==> src/rtl/ibuffer_fifo.sv <==
// ibuffer_fifo: per-warp in-order instruction buffer between the slowdown stage and issue.
// Define IBUFFER_FIFO_BYPASS_EN to let a word pass straight through an empty FIFO in the same cycle.
module ibuffer_fifo #(
    parameter int unsigned BUFFER_WIDTH = 155,
    parameter int unsigned DEPTH        = 4
) (
    input  logic                    clk,
    input  logic                    rst_n,
    input  logic                    flush_i,
    input  logic                    in_valid_i,
    output logic                    in_ready_o,
    input  logic [BUFFER_WIDTH-1:0] in_data_i,
    output logic                    out_valid_o,
    input  logic                    out_ready_i,
    output logic [BUFFER_WIDTH-1:0] out_data_o,
    output logic [$clog2(DEPTH):0]  count_o,
    output logic                    empty_o,
    output logic                    full_o
);

    localparam int unsigned AW = $clog2(DEPTH);
    localparam int unsigned PW = AW + 1;

    logic [BUFFER_WIDTH-1:0] mem_q [DEPTH];
    logic [PW-1:0]           wr_ptr_q, wr_ptr_d;
    logic [PW-1:0]           rd_ptr_q, rd_ptr_d;
    logic                    empty, full;
    logic                    push, pop, wr_en, bypass;

    // The MSB of each pointer is a wrap bit that separates full from empty.
    assign empty   = (wr_ptr_q == rd_ptr_q);
    assign full    = (wr_ptr_q[AW-1:0] == rd_ptr_q[AW-1:0]) && (wr_ptr_q[AW] != rd_ptr_q[AW]);
    assign count_o = wr_ptr_q - rd_ptr_q;
    assign empty_o = empty;
    assign full_o  = full;

    assign in_ready_o = !full && !flush_i;
    assign push       = in_valid_i && in_ready_o;

`ifdef IBUFFER_FIFO_BYPASS_EN
    assign bypass      = empty && in_valid_i && !flush_i;
    assign out_valid_o = (!empty || in_valid_i) && !flush_i;
    assign out_data_o  = bypass ? in_data_i : mem_q[rd_ptr_q[AW-1:0]];
`else
    assign bypass      = 1'b0;
    assign out_valid_o = !empty && !flush_i;
    assign out_data_o  = mem_q[rd_ptr_q[AW-1:0]];
`endif

    // A bypassed word that is consumed immediately never touches storage or the pointers.
    assign pop   = out_valid_o && out_ready_i && !bypass;
    assign wr_en = push && !(bypass && out_ready_i);

    always_comb begin
        wr_ptr_d = wr_ptr_q;
        rd_ptr_d = rd_ptr_q;
        if (flush_i) begin
            wr_ptr_d = '0;
            rd_ptr_d = '0;
        end else begin
            if (wr_en) wr_ptr_d = wr_ptr_q + PW'(1);
            if (pop)   rd_ptr_d = rd_ptr_q + PW'(1);
        end
    end

    always_ff @(posedge clk or negedge rst_n) begin
        if (!rst_n) begin
            wr_ptr_q <= '0;
            rd_ptr_q <= '0;
        end else begin
            wr_ptr_q <= wr_ptr_d;
            rd_ptr_q <= rd_ptr_d;
        end
    end

    always_ff @(posedge clk or negedge rst_n) begin
        if (!rst_n) begin
            for (int unsigned i = 0; i < DEPTH; i++) mem_q[i] <= '0;
        end else if (wr_en) begin
            mem_q[wr_ptr_q[AW-1:0]] <= in_data_i;
        end
    end

endmodule

==> config.mk <==
export PLATFORM = asap7
export DESIGN_NAME = ibuffer_fifo
export DESIGN_NICKNAME = d
export VERILOG_FILES = /design/src/rtl/ibuffer_fifo.sv
export SDC_FILE = /design/constraint.sdc
export NUM_CORES = 1
export LEC_CHECK = 0
export BUFFER_PORTS_ARGS = -buffer_cell BUFx2_ASAP7_75t_R
export CAP_MARGIN = 5
export CORE_ASPECT_RATIO = 0.75
export CORE_MARGIN = 3
export CORE_UTILIZATION = 30
export CORNER = TC
export CTS_CLUSTER_DIAMETER = 15
export DETAILED_ROUTE_END_ITERATION = 7
export PLACE_DENSITY = 0.52
export SETUP_SLACK_MARGIN = 20.0
export SLEW_MARGIN = 15
export SYNTH_ARGS = -nofsm -noshare
export SYNTH_HDL_FRONTEND = slang
export SYNTH_SLANG_ARGS = --single-unit
==> constraint.sdc <==
# times in ps, capacitances in fF
create_clock -name clk -period 290 [get_ports clk]
set_input_delay 29 -clock clk [delete_from_list [all_inputs] [get_ports clk]]
set_output_delay 29 -clock clk [all_outputs]
set_load 10 [all_outputs]
==> asap7_excerpts/config.mk <==
# Excerpt of asap7/config.mk
# The design's config.mk overrides what is set with ?=.
export DONT_USE_CELLS          = *x1p*_ASAP7* *xp*_ASAP7*
export DONT_USE_CELLS          += SDF* ICG*
export MIN_ROUTING_LAYER       ?= M2
export MIN_CLK_ROUTING_LAYER   ?= M4
export MAX_ROUTING_LAYER       ?= M7
==> asap7_excerpts/tech.lef <==
# Excerpt of asap7/lef/asap7_tech_1x_201209.lef
LAYER M2
  TYPE ROUTING ;
  DIRECTION HORIZONTAL ;
  WIDTH 0.018 ;
  PITCH 0.045 0.036 ;
END M2
LAYER M3
  TYPE ROUTING ;
  DIRECTION VERTICAL ;
  PITCH 0.036 ;
  WIDTH 0.018 ;
END M3
LAYER M4
  TYPE ROUTING ;
  DIRECTION HORIZONTAL ;
  PITCH 0.048 ;
  WIDTH 0.024 ;
END M4
LAYER M5
  TYPE ROUTING ;
  DIRECTION VERTICAL ;
  PITCH 0.048 ;
  WIDTH 0.024 ;
END M5
LAYER M6
  TYPE ROUTING ;
  DIRECTION HORIZONTAL ;
  PITCH 0.064 ;
  WIDTH 0.032 ;
END M6
LAYER M7
  TYPE ROUTING ;
  DIRECTION VERTICAL ;
  PITCH 0.064 ;
  WIDTH 0.032 ;
  TYPE ROUTING ;
  DIRECTION VERTICAL ;
END M7
# Excerpt of asap7/lef/asap7sc7p5t_28_R_1x_220121a.lef
SITE asap7sc7p5t
  CLASS CORE ;
  SIZE 0.054 BY 0.270 ;
END asap7sc7p5t
==> asap7_excerpts/setRC.tcl <==
# Excerpt of asap7/setRC.tcl
# Resistance in kohm and capacitance in fF, per um of wire. Final timing uses extracted values instead.
set_layer_rc -layer M2 -resistance 4.62311E-02 -capacitance 1.84542E-01
set_layer_rc -layer M3 -resistance 3.63251E-02 -capacitance 1.53955E-01
set_layer_rc -layer M4 -resistance 2.03083E-02 -capacitance 1.89434E-01
set_layer_rc -layer M5 -resistance 1.93005E-02 -capacitance 1.71593E-01
set_layer_rc -layer M6 -resistance 1.18619E-02 -capacitance 1.76146E-01
set_layer_rc -layer M7 -resistance 1.25311E-02 -capacitance 1.47030E-01
set_wire_rc -signal -resistance 3.23151E-02 -capacitance 1.73323E-01
set_wire_rc -clock -resistance 5.13971E-02 -capacitance 1.44549E-01
==> asap7_excerpts/cells.lib <==
/* Parts of the Liberty data used for synthesis and timing (excerpt, values as in the source). It
   holds, for a selection of cell families, the type with the most instances after synthesis of run
   1. It also covers part of the worst setup path after synthesis of run 1. Some of that path's arcs
   have their delay table, with only the index points near the path's slews and loads. Of an arc's
   conditions, only those that set its delay on the path are kept. All files have the units and
   conditions of the first. Other cells, attributes and tables are omitted. */
/* asap7/lib/NLDM/asap7sc7p5t_AO_RVT_TT_nldm_211120.lib.gz */
library (asap7sc7p5t_AO_RVT_TT_nldm_211120) {
  delay_model : table_lookup;
  capacitive_load_unit (1,ff);
  leakage_power_unit : "1pW";
  time_unit : "1ps";
  voltage_unit : "1V";
  input_threshold_pct_fall : 50;
  input_threshold_pct_rise : 50;
  nom_temperature : 25;
  nom_voltage : 0.7;
  output_threshold_pct_fall : 50;
  output_threshold_pct_rise : 50;
  slew_lower_threshold_pct_fall : 10;
  slew_lower_threshold_pct_rise : 10;
  slew_upper_threshold_pct_fall : 90;
  slew_upper_threshold_pct_rise : 90;
  operating_conditions (PVT_0P7V_25C) {
    process : 1;
    temperature : 25;
    voltage : 0.7;
  }
  cell (AO21x1_ASAP7_75t_R) {
    area : 0.08748;
    leakage_power () {
      value : 121.333;
    }
    pin (Y) {
      direction : output;
      function : "(A1 * A2) + (B)";
    }
    pin (A1) {
      direction : input;
      capacitance : 0.556025;
    }
    pin (A2) {
      direction : input;
      capacitance : 0.57002;
    }
    pin (B) {
      direction : input;
      capacitance : 0.570737;
    }
  }
}
/* asap7/lib/NLDM/asap7sc7p5t_INVBUF_RVT_TT_nldm_220122.lib.gz */
library (asap7sc7p5t_INVBUF_RVT_TT_nldm_211120) {
  lu_table_template (delay_template_7x7_x1) {
    variable_1 : input_net_transition;
    variable_2 : total_output_net_capacitance;
  }
  cell (BUFx2_ASAP7_75t_R) {
    area : 0.0729;
    pin (Y) {
      direction : output;
      function : "A";
      timing () {
        related_pin : "A";
        timing_sense : positive_unate;
        timing_type : combinational;
        cell_fall (delay_template_7x7_x1) {
          index_1 ("20, 40");
          index_2 ("1.44, 2.88, 5.76, 11.52");
          values ( \
            "23.8343, 26.8191, 32.0155, 41.7962", \
            "30.2713, 33.4216, 38.7057, 48.4234" \
          );
        }
      }
    }
    pin (A) {
      direction : input;
      capacitance : 0.534279;
    }
  }
}
/* asap7/lib/NLDM/asap7sc7p5t_SEQ_RVT_TT_nldm_220123.lib */
library (asap7sc7p5t_SEQ_RVT_TT_nldm_220123) {
  lu_table_template (delay_template_7x7) {
    variable_1 : input_net_transition;
    variable_2 : total_output_net_capacitance;
  }
  cell (DFFASRHQNx1_ASAP7_75t_R) {
    area : 0.37908;
    leakage_power () {
      value : 288.555;
    }
    pin (QN) {
      direction : output;
      function : "IQN";
      timing () {
        related_pin : "CLK";
        timing_sense : non_unate;
        timing_type : rising_edge;
        cell_fall (delay_template_7x7) {
          index_1 ("5, 10, 20");
          index_2 ("1.44, 2.88, 5.76");
          values ( \
            "58.133, 67.2161, 80.6453", \
            "59.8579, 68.9454, 82.3745", \
            "63.2169, 72.3062, 85.7377" \
          );
        }
      }
    }
    pin (CLK) {
      direction : input;
      capacitance : 0.462899;
    }
    pin (D) {
      direction : input;
      capacitance : 0.561679;
    }
    pin (RESETN) {
      direction : input;
      capacitance : 0.73979;
    }
    pin (SETN) {
      direction : input;
      capacitance : 1.07945;
    }
    ff (IQN,IQNN) {
      clear : "!SETN";
      clocked_on : "CLK";
      next_state : "!D";
      preset : "!RESETN";
    }
  }
}
/* asap7/lib/NLDM/asap7sc7p5t_SIMPLE_RVT_TT_nldm_211120.lib.gz */
library (asap7sc7p5t_SIMPLE_RVT_TT_nldm_211120) {
  lu_table_template (delay_template_7x7_x1) {
    variable_1 : input_net_transition;
    variable_2 : total_output_net_capacitance;
  }
  cell (AND3x1_ASAP7_75t_R) {
    area : 0.08748;
    pin (Y) {
      direction : output;
      function : "(A * B * C)";
      timing () {
        related_pin : "C";
        timing_sense : positive_unate;
        timing_type : combinational;
        cell_rise (delay_template_7x7_x1) {
          index_1 ("5, 10");
          index_2 ("2.88, 5.76, 11.52, 23.04");
          values ( \
            "33.5195, 45.324, 68.1895, 113.614", \
            "34.4878, 46.3021, 69.1707, 114.61" \
          );
        }
      }
    }
    pin (A) {
      direction : input;
      capacitance : 0.589755;
    }
    pin (B) {
      direction : input;
      capacitance : 0.553015;
    }
    pin (C) {
      direction : input;
      capacitance : 0.55229;
    }
  }
  cell (NAND2x1_ASAP7_75t_R) {
    area : 0.08748;
    leakage_power () {
      value : 91.2355;
    }
    pin (Y) {
      direction : output;
      function : "(!A) + (!B)";
    }
    pin (A) {
      direction : input;
      capacitance : 0.990183;
    }
    pin (B) {
      direction : input;
      capacitance : 0.990331;
    }
  }
  cell (NOR2x1_ASAP7_75t_R) {
    area : 0.08748;
    pin (Y) {
      direction : output;
      function : "(!A * !B)";
      timing () {
        related_pin : "B";
        timing_sense : negative_unate;
        timing_type : combinational;
        cell_fall (delay_template_7x7_x1) {
          index_1 ("80, 160, 320");
          index_2 ("5.76, 11.52, 23.04");
          values ( \
            "48.7026, 69.7167, 107.044", \
            "66.0905, 94.0984, 135.964", \
            "89.4632, 127.108, 184.665" \
          );
        }
      }
    }
    pin (A) {
      direction : input;
      capacitance : 1.00136;
    }
    pin (B) {
      direction : input;
      capacitance : 1.01718;
    }
  }
  cell (XNOR2x2_ASAP7_75t_R) {
    area : 0.16038;
    pin (Y) {
      direction : output;
      function : "(A * B) + (!A * !B)";
      timing () {
        related_pin : "B";
        timing_sense : negative_unate;
        timing_type : combinational;
        when : "!A";
        cell_rise (delay_template_7x7_x1) {
          index_1 ("20, 40");
          index_2 ("1.44, 2.88");
          values ( \
            "32.7222, 36.0274", \
            "37.669, 40.9712" \
          );
        }
      }
    }
    pin (A) {
      direction : input;
      capacitance : 0.972655;
    }
    pin (B) {
      direction : input;
      capacitance : 0.940348;
    }
  }
}
**The excerpt's cells in the synthesized netlist of run 1**

Instances and area:

| library cell | count | area (um^2) |
|---|---|---|
| DFFASRHQNx1 | 626 | 237.304 |
| AO21x1 | 585 | 51.176 |
| NAND2x1 | 313 | 27.381 |
| BUFx2 | 190 | 13.851 |
| AND3x1 | 6 | 0.525 |
| NOR2x1 | 5 | 0.437 |
| XNOR2x2 | 4 | 0.642 |
| other types (25) | 1429 | 156.808 |
| total | 3158 | 488.124 |

**Worst setup path after synthesis of run 1, arc by arc**

No wires, ideal clock.

- Path kind: reg2out
- Launch clock arrival: 0.0 ps

Arcs:

| library cell | pins | edges | input slew (ps) | fanout | output load (fF) | cell delay (ps) |
|---|---|---|---|---|---|---|
| DFFASRHQNx1 | CLK to QN | rise to fall | 0.0 | 2 | 2.53 | 63.3 |
| BUFx2 | A to Y | fall to fall | 35.6 | 10 | 5.86 | 37.4 |
| BUFx2 | A to Y | fall to fall | 24.4 | 10 | 5.64 | 33.3 |
| XNOR2x2 | B to Y | fall to rise | 23.5 | 1 | 0.55 | 31.5 |
| AND3x1 | C to Y | rise to rise | 9.1 | 2 | 11.02 | 67.0 |
| NOR2x1 | B to Y | rise to fall | 100.0 | 1 | 10.00 | 69.8 |

- Arrival time: 302.3 ps
- Required time: 261.0 ps
- Slack: -41.3 ps

==> results of run 1 <==
## routing by layer
layer | share of wire | vias to the layer above
M7 | 0 | -
M6 | 0 | 2
M5 | 0.032 | 2
M4 | 0.11 | 306
M3 | 0.45 | 2310
M2 | 0.41 | 22500
M1 | - | 13300
## kinds of logic after synthesis
kind of cell             after synthesis
AO/OA/AOI/OAI                       1557
XOR/XNOR                               7
adder cells (fa/ha/maj)                1
buffers and inverters                475
flip-flops                           626
other                                  1
AND/OR/NAND/NOR                      491
## final timing paths
check,end,from
max,out_data_o[22],rd_ptr_q[1]$_DFFE_PN0P_
min reg2reg,mem_q[289]$_DFFE_PN0P_,mem_q[289]$_DFFE_PN0P_
max reg2reg,mem_q[242]$_DFFE_PN0P_,rd_ptr_q[0]$_DFFE_PN0P_
min in group asynchronous,mem_q[28]$_DFFE_PN0P_,rst_n
min,mem_q[566]$_DFFE_PN0P_,in_data_i[101]
max in group asynchronous,mem_q[298]$_DFFE_PN0P_,rst_n
## flip-flops by register name (all words and copies together), names as in the netlist
signal and cells:
mem_q 620, rd_ptr_q 3, wr_ptr_q 3
## placed cells by master, fill, tap and decap left out, drive strengths merged, types with 3 or more instances in the layout
cell type / n
AND2: 5
NAND2: 314
OAI22: 155
AND4: 3
AO21: 624
XNOR2: 5
BUF: 1213
NOR2: 5
INV: 175
TIEHI: 626
OAI21: 156
AND3: 6
OR2: 155
OA211: 156
DFFASRHQN: 626
AOI21: 465
## final cells by class
| type | instances | area [sq um] |
|---|---|---|
| clock buffer | 57 | 19.2 |
| clock inverter | 12 | 1.57 |
| fill | 7616 | 972 |
| inverter | 164 | 7.52 |
| multi-input combinational | 2056 | 215 |
| sequential | 626 | 237 |
| tap | 321 | 9.36 |
| tie | 626 | 27.4 |
| timing repair buffer | 1156 | 119 |
| timing repair inverter | 1 | 0.102 |
## worst reg2reg max path, delay by kind of cell (launching register included)
kind / cells / stage delay, ps
buffers and inverters: 5 / 123
DFF: 1 / 63
and+or+nand+nor: 2 / 69
xor gates and xnor gates: 1 / 26
AOI/OAI and AO/OA: 1 / 35
## what timing repair did
item,CTS,global route
pin swaps,7,58
hold buffers,518,0
endpoints found under the hold margin,782,0
gates resized for setup,483,128
setup buffers,6,3
cloned,14,11
setup endpoints to repair,783,785
## report_power, final
| group | switching, mW | leakage [nW] | internal (mW) |
|---|---|---|---|
| Clock | 0.998 | 32.3 | 1.50 |
| Combinational | 2.74 | 383 | 2.33 |
| Sequential | 0.720 | 113 | 3.61 |
==> results.toml, run 1 <==
[status]
status = "finished, violations left"
violations = "setup timing"

[clocking]
cts_tree = "done"
numCtsBuffers = 38
cts_max_path_buffers = 3
htreeDepth = 2
root_buffer = "BUFx16f"
cts_sinks = 626
insertion_delay_ps = 89
cts.reportedPaths.clkPinSlew_ps = 21

[pwr]
ir_worst_vdd_uv = 7640
pwr_density_cell_nw_per_um2 = 18700
p_leak_nw = 529
power_mw = 11.9

[grt]
grtUsagem3 = 0.152
grt_pass1_vias = 33000
grt_max_degree = 101
track_usage = 0.0819
use_m2 = 0.207
grt_pass1_wl_um = 21900
grtUsagem4 = 0.0254
grt.overflow.total = 0
grt_most_used_layer = "M2"

[synth]
yosysMostFrequentCell = "DFFASRHQNx1"
synth-xor-area-share = 0.00233
ys.flop_type = "DFFASRHQNx1"
synth_comb_area_leader = "compound AO/OA/AOI/OAI gates"
synth-simple-area-share = 0.0883
syn_avg_cell_area_sq_um = 0.155
synth_top_area_cell = "DFFASRHQNx1"
synth_fa_ha_area_frac = 0.000418
postSynthRegisterBits = 626
ys_types = 32
ys_warn_count = 1
synth_common_cells = "DFFASRHQNx1 (626), AO21x1 (585), AOI21x1 (465), NAND2x1 (313), BUFx2 (190)"
synthCells = 3158
netlist_area_sq_um = 488
synth_top_area_frac = 0.486
postSynth.asyncResetShare = 1.00
seq_area_frac_synth = 0.486
yosys-top-cells-area = "DFFASRHQNx1 (49%), AOI21x1 (11%), AO21x1 (10%)"
synth_compound_area_frac = 0.345

[drt]
m4_length_um = 1660
drt-pass1-iter-count = 4
viasPerCell = 7.66
wl_um = 15300
avgRoutedWirePerCell_um = 3.05
drt_iter0_drc = 851
route.m3.wl_um = 6830
drc = 0
vias = 38400
wl_m2_um = 6310
ant_nets = 0

[timing]
worst_pin_slew_ps = 226
fmax_mhz = 2590
timing.slew.headroom = 0.293
clock_skew_ps = 9.05
setup_viol = 781
drv_slew = 0
fin_crit_ps = 387
period_share = 1.33
hold_slack_ps = 14.0
finalHoldViolCount = 0
rsz0062_at_grt = "true"
finalWorstSetupSlack_ps = -96.8
setup_tns_ps = -37768

[die]
fp-row-count = 128
core_sq_um = 1610
io_pins = 322
die_area_sq_um = 2150
die_w_um = 52.6
start_util = 0.303
die_y_um = 40.9

[critical_path]
cp_num_cells = 7
cpPeakStageDelay_ps = 59
cp.arrival_ps = 358
worst-r2r-cell-count = 9
start_kind = "register"
worst-path-buf-inv = 4
cp-end-kind = "output pin"
critPathRequiredTime_ps = 261
cp_max_fo = 35
worstPathCellList = "BUFx6f, BUFx12f, BUFx12f, NAND2x1, OA211x2, AO21x2, BUFx6f"
crit_type = "reg2out"
cp_slowest_cell = "DFFASRHQNx1"
r2r_setup_slack_ps = -52
critPathTopFamily = "buffers and inverters"

[placed_design]
placed_cells = 4398
gp_congestion = 0.567
hpwl_um = 10400
place_area_sq_um = 555
portBuffers = 321
dp_slack_ps = -24.9

[final_layout]
final_cell_count_no_fill = 5019
syn_to_final_growth_pct = 30.4
antenna_cells = 0
final_net_count = 4830
utilization = 0.396
final_area_sq_um = 637
drive_gt1_frac = 0.368

[flow_run]
cap_violations = 0

[worst_hold_path]
whs_path_depth = 5
hold_path_class = "in2reg"
(Power assumes the default switching activity.)
==> inputs of run 2 (changes only) <==
==> constraint.sdc (replaced) <==
# times in ps, capacitances in fF
create_clock -name clk -period 350 [get_ports clk]
set_input_delay 35 -clock clk [delete_from_list [all_inputs] [get_ports clk]]
set_output_delay 35 -clock clk [all_outputs]
set_load 10 [all_outputs]
==> run 2 against run 1 <==
Compared with the run above:
- the flow still finishes with violations (setup timing)
- via count shrank 0.81%
- routed wire length rose by 0.44%
- clock skew increased by 0.38 ps
- critical path depth fell by 1
- register-to-register slack gained 14 ps
- first-iteration DRC count decreased by 14%
- critical endpoint is now out_data_o[23]
==> results.toml, run 2 (synthesis gave the netlist of run 1 again) <==
[status]
status = "finished, violations left"
violations = "setup timing"

[timing]
clock_skew_ps = 9.43
timing.slew.headroom = 0.307
finalHoldViolCount = 0
setup_viol = 741
fmax_mhz = 2430
drv_slew = 0
period_share = 1.18
rsz0062_at_grt = "true"
fin_crit_ps = 412
finalWorstSetupSlack_ps = -61.9
setup_tns_ps = -17084
worst_pin_slew_ps = 222

[die]
core_sq_um = 1610
io_pins = 322
fp-row-count = 128
die_w_um = 52.6
start_util = 0.303
die_area_sq_um = 2150
die_y_um = 40.9

[critical_path]
worstPathCellList = "BUFx12, BUFx6f, NAND2x1, OA211x2, AO21x1, BUFx3"
cp-end-kind = "output pin"
cpPeakStageDelay_ps = 70
cp_max_fo = 37
r2r-end = "mem_q[202]$_DFFE_PN0P_"
worst-path-buf-inv = 3
critPathRequiredTime_ps = 315
worstReg2RegStart = "rd_ptr_q[1]$_DFFE_PN0P_"
start_kind = "register"
worst-r2r-cell-count = 9
cp_slowest_cell = "DFFASRHQNx1"
cp.arrival_ps = 377
r2r_setup_slack_ps = -38
crit_type = "reg2out"
critPathTopFamily = "buffers and inverters"

[grt]
grt_max_degree = 98
grt_pass1_wl_um = 21800
grt_pass1_vias = 32500
track_usage = 0.0817
grt.overflow.total = 0

[final_layout]
antenna_cells = 0
drive_gt1_frac = 0.328
ff_latch_area_sq_um = 237
reg_top3 = "mem_q x620, rd_ptr_q x3, wr_ptr_q x3"
largest_reg_flops = 620
layout.cells.most_common = "BUFx2"
regMostFlops = "mem_q"
syn_to_final_growth_pct = 26.9
final_net_count = 4741
utilization = 0.385
num-fill-cells = 7645
final_area_sq_um = 620
layout_common_cells = "BUFx2 (702), DFFASRHQNx1 (626), TIEHIx1 (626)"
multi_input_area_sq_um = 213

[drt]
vias = 38100
viasPerCell = 7.74
wl_um = 15400
drt_iter0_drc = 729
avgRoutedWirePerCell_um = 3.12
drt-pass1-iter-count = 4
drc = 0
ant_nets = 0

[clocking]
htreeDepth = 2
insertion_delay_ps = 88
numCtsBuffers = 38
cts.reportedPaths.clkPinSlew_ps = 16
cts_sinks = 626
cts_max_path_buffers = 3
root_buffer = "BUFx16f"
cts_tree = "done"

[placed_design]
gp_congestion = 0.555
place_area_sq_um = 542
hpwl_um = 9840
portBuffers = 321

[worst_hold_path]
hold_path_class = "in2reg"
whs_path_depth = 4
holdPathEnd = "mem_q[144]$_DFFE_PN0P_"
worstHoldStart = "in_data_i[144]"

[pwr]
p_leak_nw = 495
pwr_density_cell_nw_per_um2 = 15400
power_mw = 9.54
ir_worst_vdd_uv = 4830

[flow_run]
cap_violations = 0
run 2: repair_timing:
item / in CTS / in global routing
hold buffers: 502 / 0
hold endpoints to repair: 677 / 0
setup endpoints to repair: 366 / 778
pin swaps: 11 / 33
cloned: 5 / 18
setup buffers: 5 / 31
run 2: cell type report:
cell class                      instances  share of cell area
Timing Repair Buffer                 1068               0.166
Clock buffer                           59              0.0330
Clock inverter                          7             0.00191
Sequential cell                       626               0.383
Tie cell                              626              0.0442
Tap cell                              321              0.0151
Inverter                              164              0.0127
Multi-Input combinational cell       2056               0.344
run 2: per-stage QoR:
| step | setup WS (ps) | hold WS, ps | std cells |
|---|---|---|---|
| floorplan | 27.3 | 13.8 | 3783 |
| global placement | 5.61 | 46.9 | 4300 |
| detailed placement | -6.56 | 45.0 | 4300 |
| CTS | -64.1 | 0.0564 | 4878 |
| global route | -68.9 | 6.06 | 4927 |
| finish | -61.9 | 14.2 | 4927 |
run 2: worst register-to-register path, stage by stage, from the launching register on:
cell	delay, ps
DFFASRHQNx1	70
BUFx3	31
BUFx6f	19
XOR2x2	27
OR3x2	47
BUFx6f	27
AND3x1	24
BUFx6f	25
BUFx6f	39
OAI22x1	49
run 2: where the power goes:
| group | switching (mW) | internal (mW) | leakage [nW] |
|---|---|---|---|
| combinational | 2.20 | 1.61 | 349 |
| sequential | 0.608 | 2.99 | 113 |
| clock | 0.817 | 1.31 | 33.7 |
run 2: worst max-delay path by stage:
stage	from	endpoint	slack, ps	depth (start not counted)
6_report	rd_ptr_q[1]$_DFFE_PN0P_	out_data_o[23]	-62	6
5_1_grt	rd_ptr_q[1]$_DFFE_PN0P_	out_data_o[110]	-69	6
4_1_cts	rd_ptr_q[1]$_DFFE_PN0P_	out_data_o[40]	-64	6
3_5_place_dp	rd_ptr_q[0]$_DFFE_PN0P_	mem_q[24]$_DFFE_PN0P_	-7	7
3_3_place_gp	rd_ptr_q[1]$_DFFE_PN0P_	out_data_o[38]	6	6
2_1_floorplan	rd_ptr_q[1]$_DFFE_PN0P_	out_valid_o	27	5
run 2: layer usage:
layer  global-route usage  vias up  wire, um
M1                      -    13100         -
M3                  0.149     2364      6810
M2                  0.207    22400      6380
M4                 0.0277      286      1710
M7                      0        -         0
M6                      0        0         0
M5                 0.0161        0       477
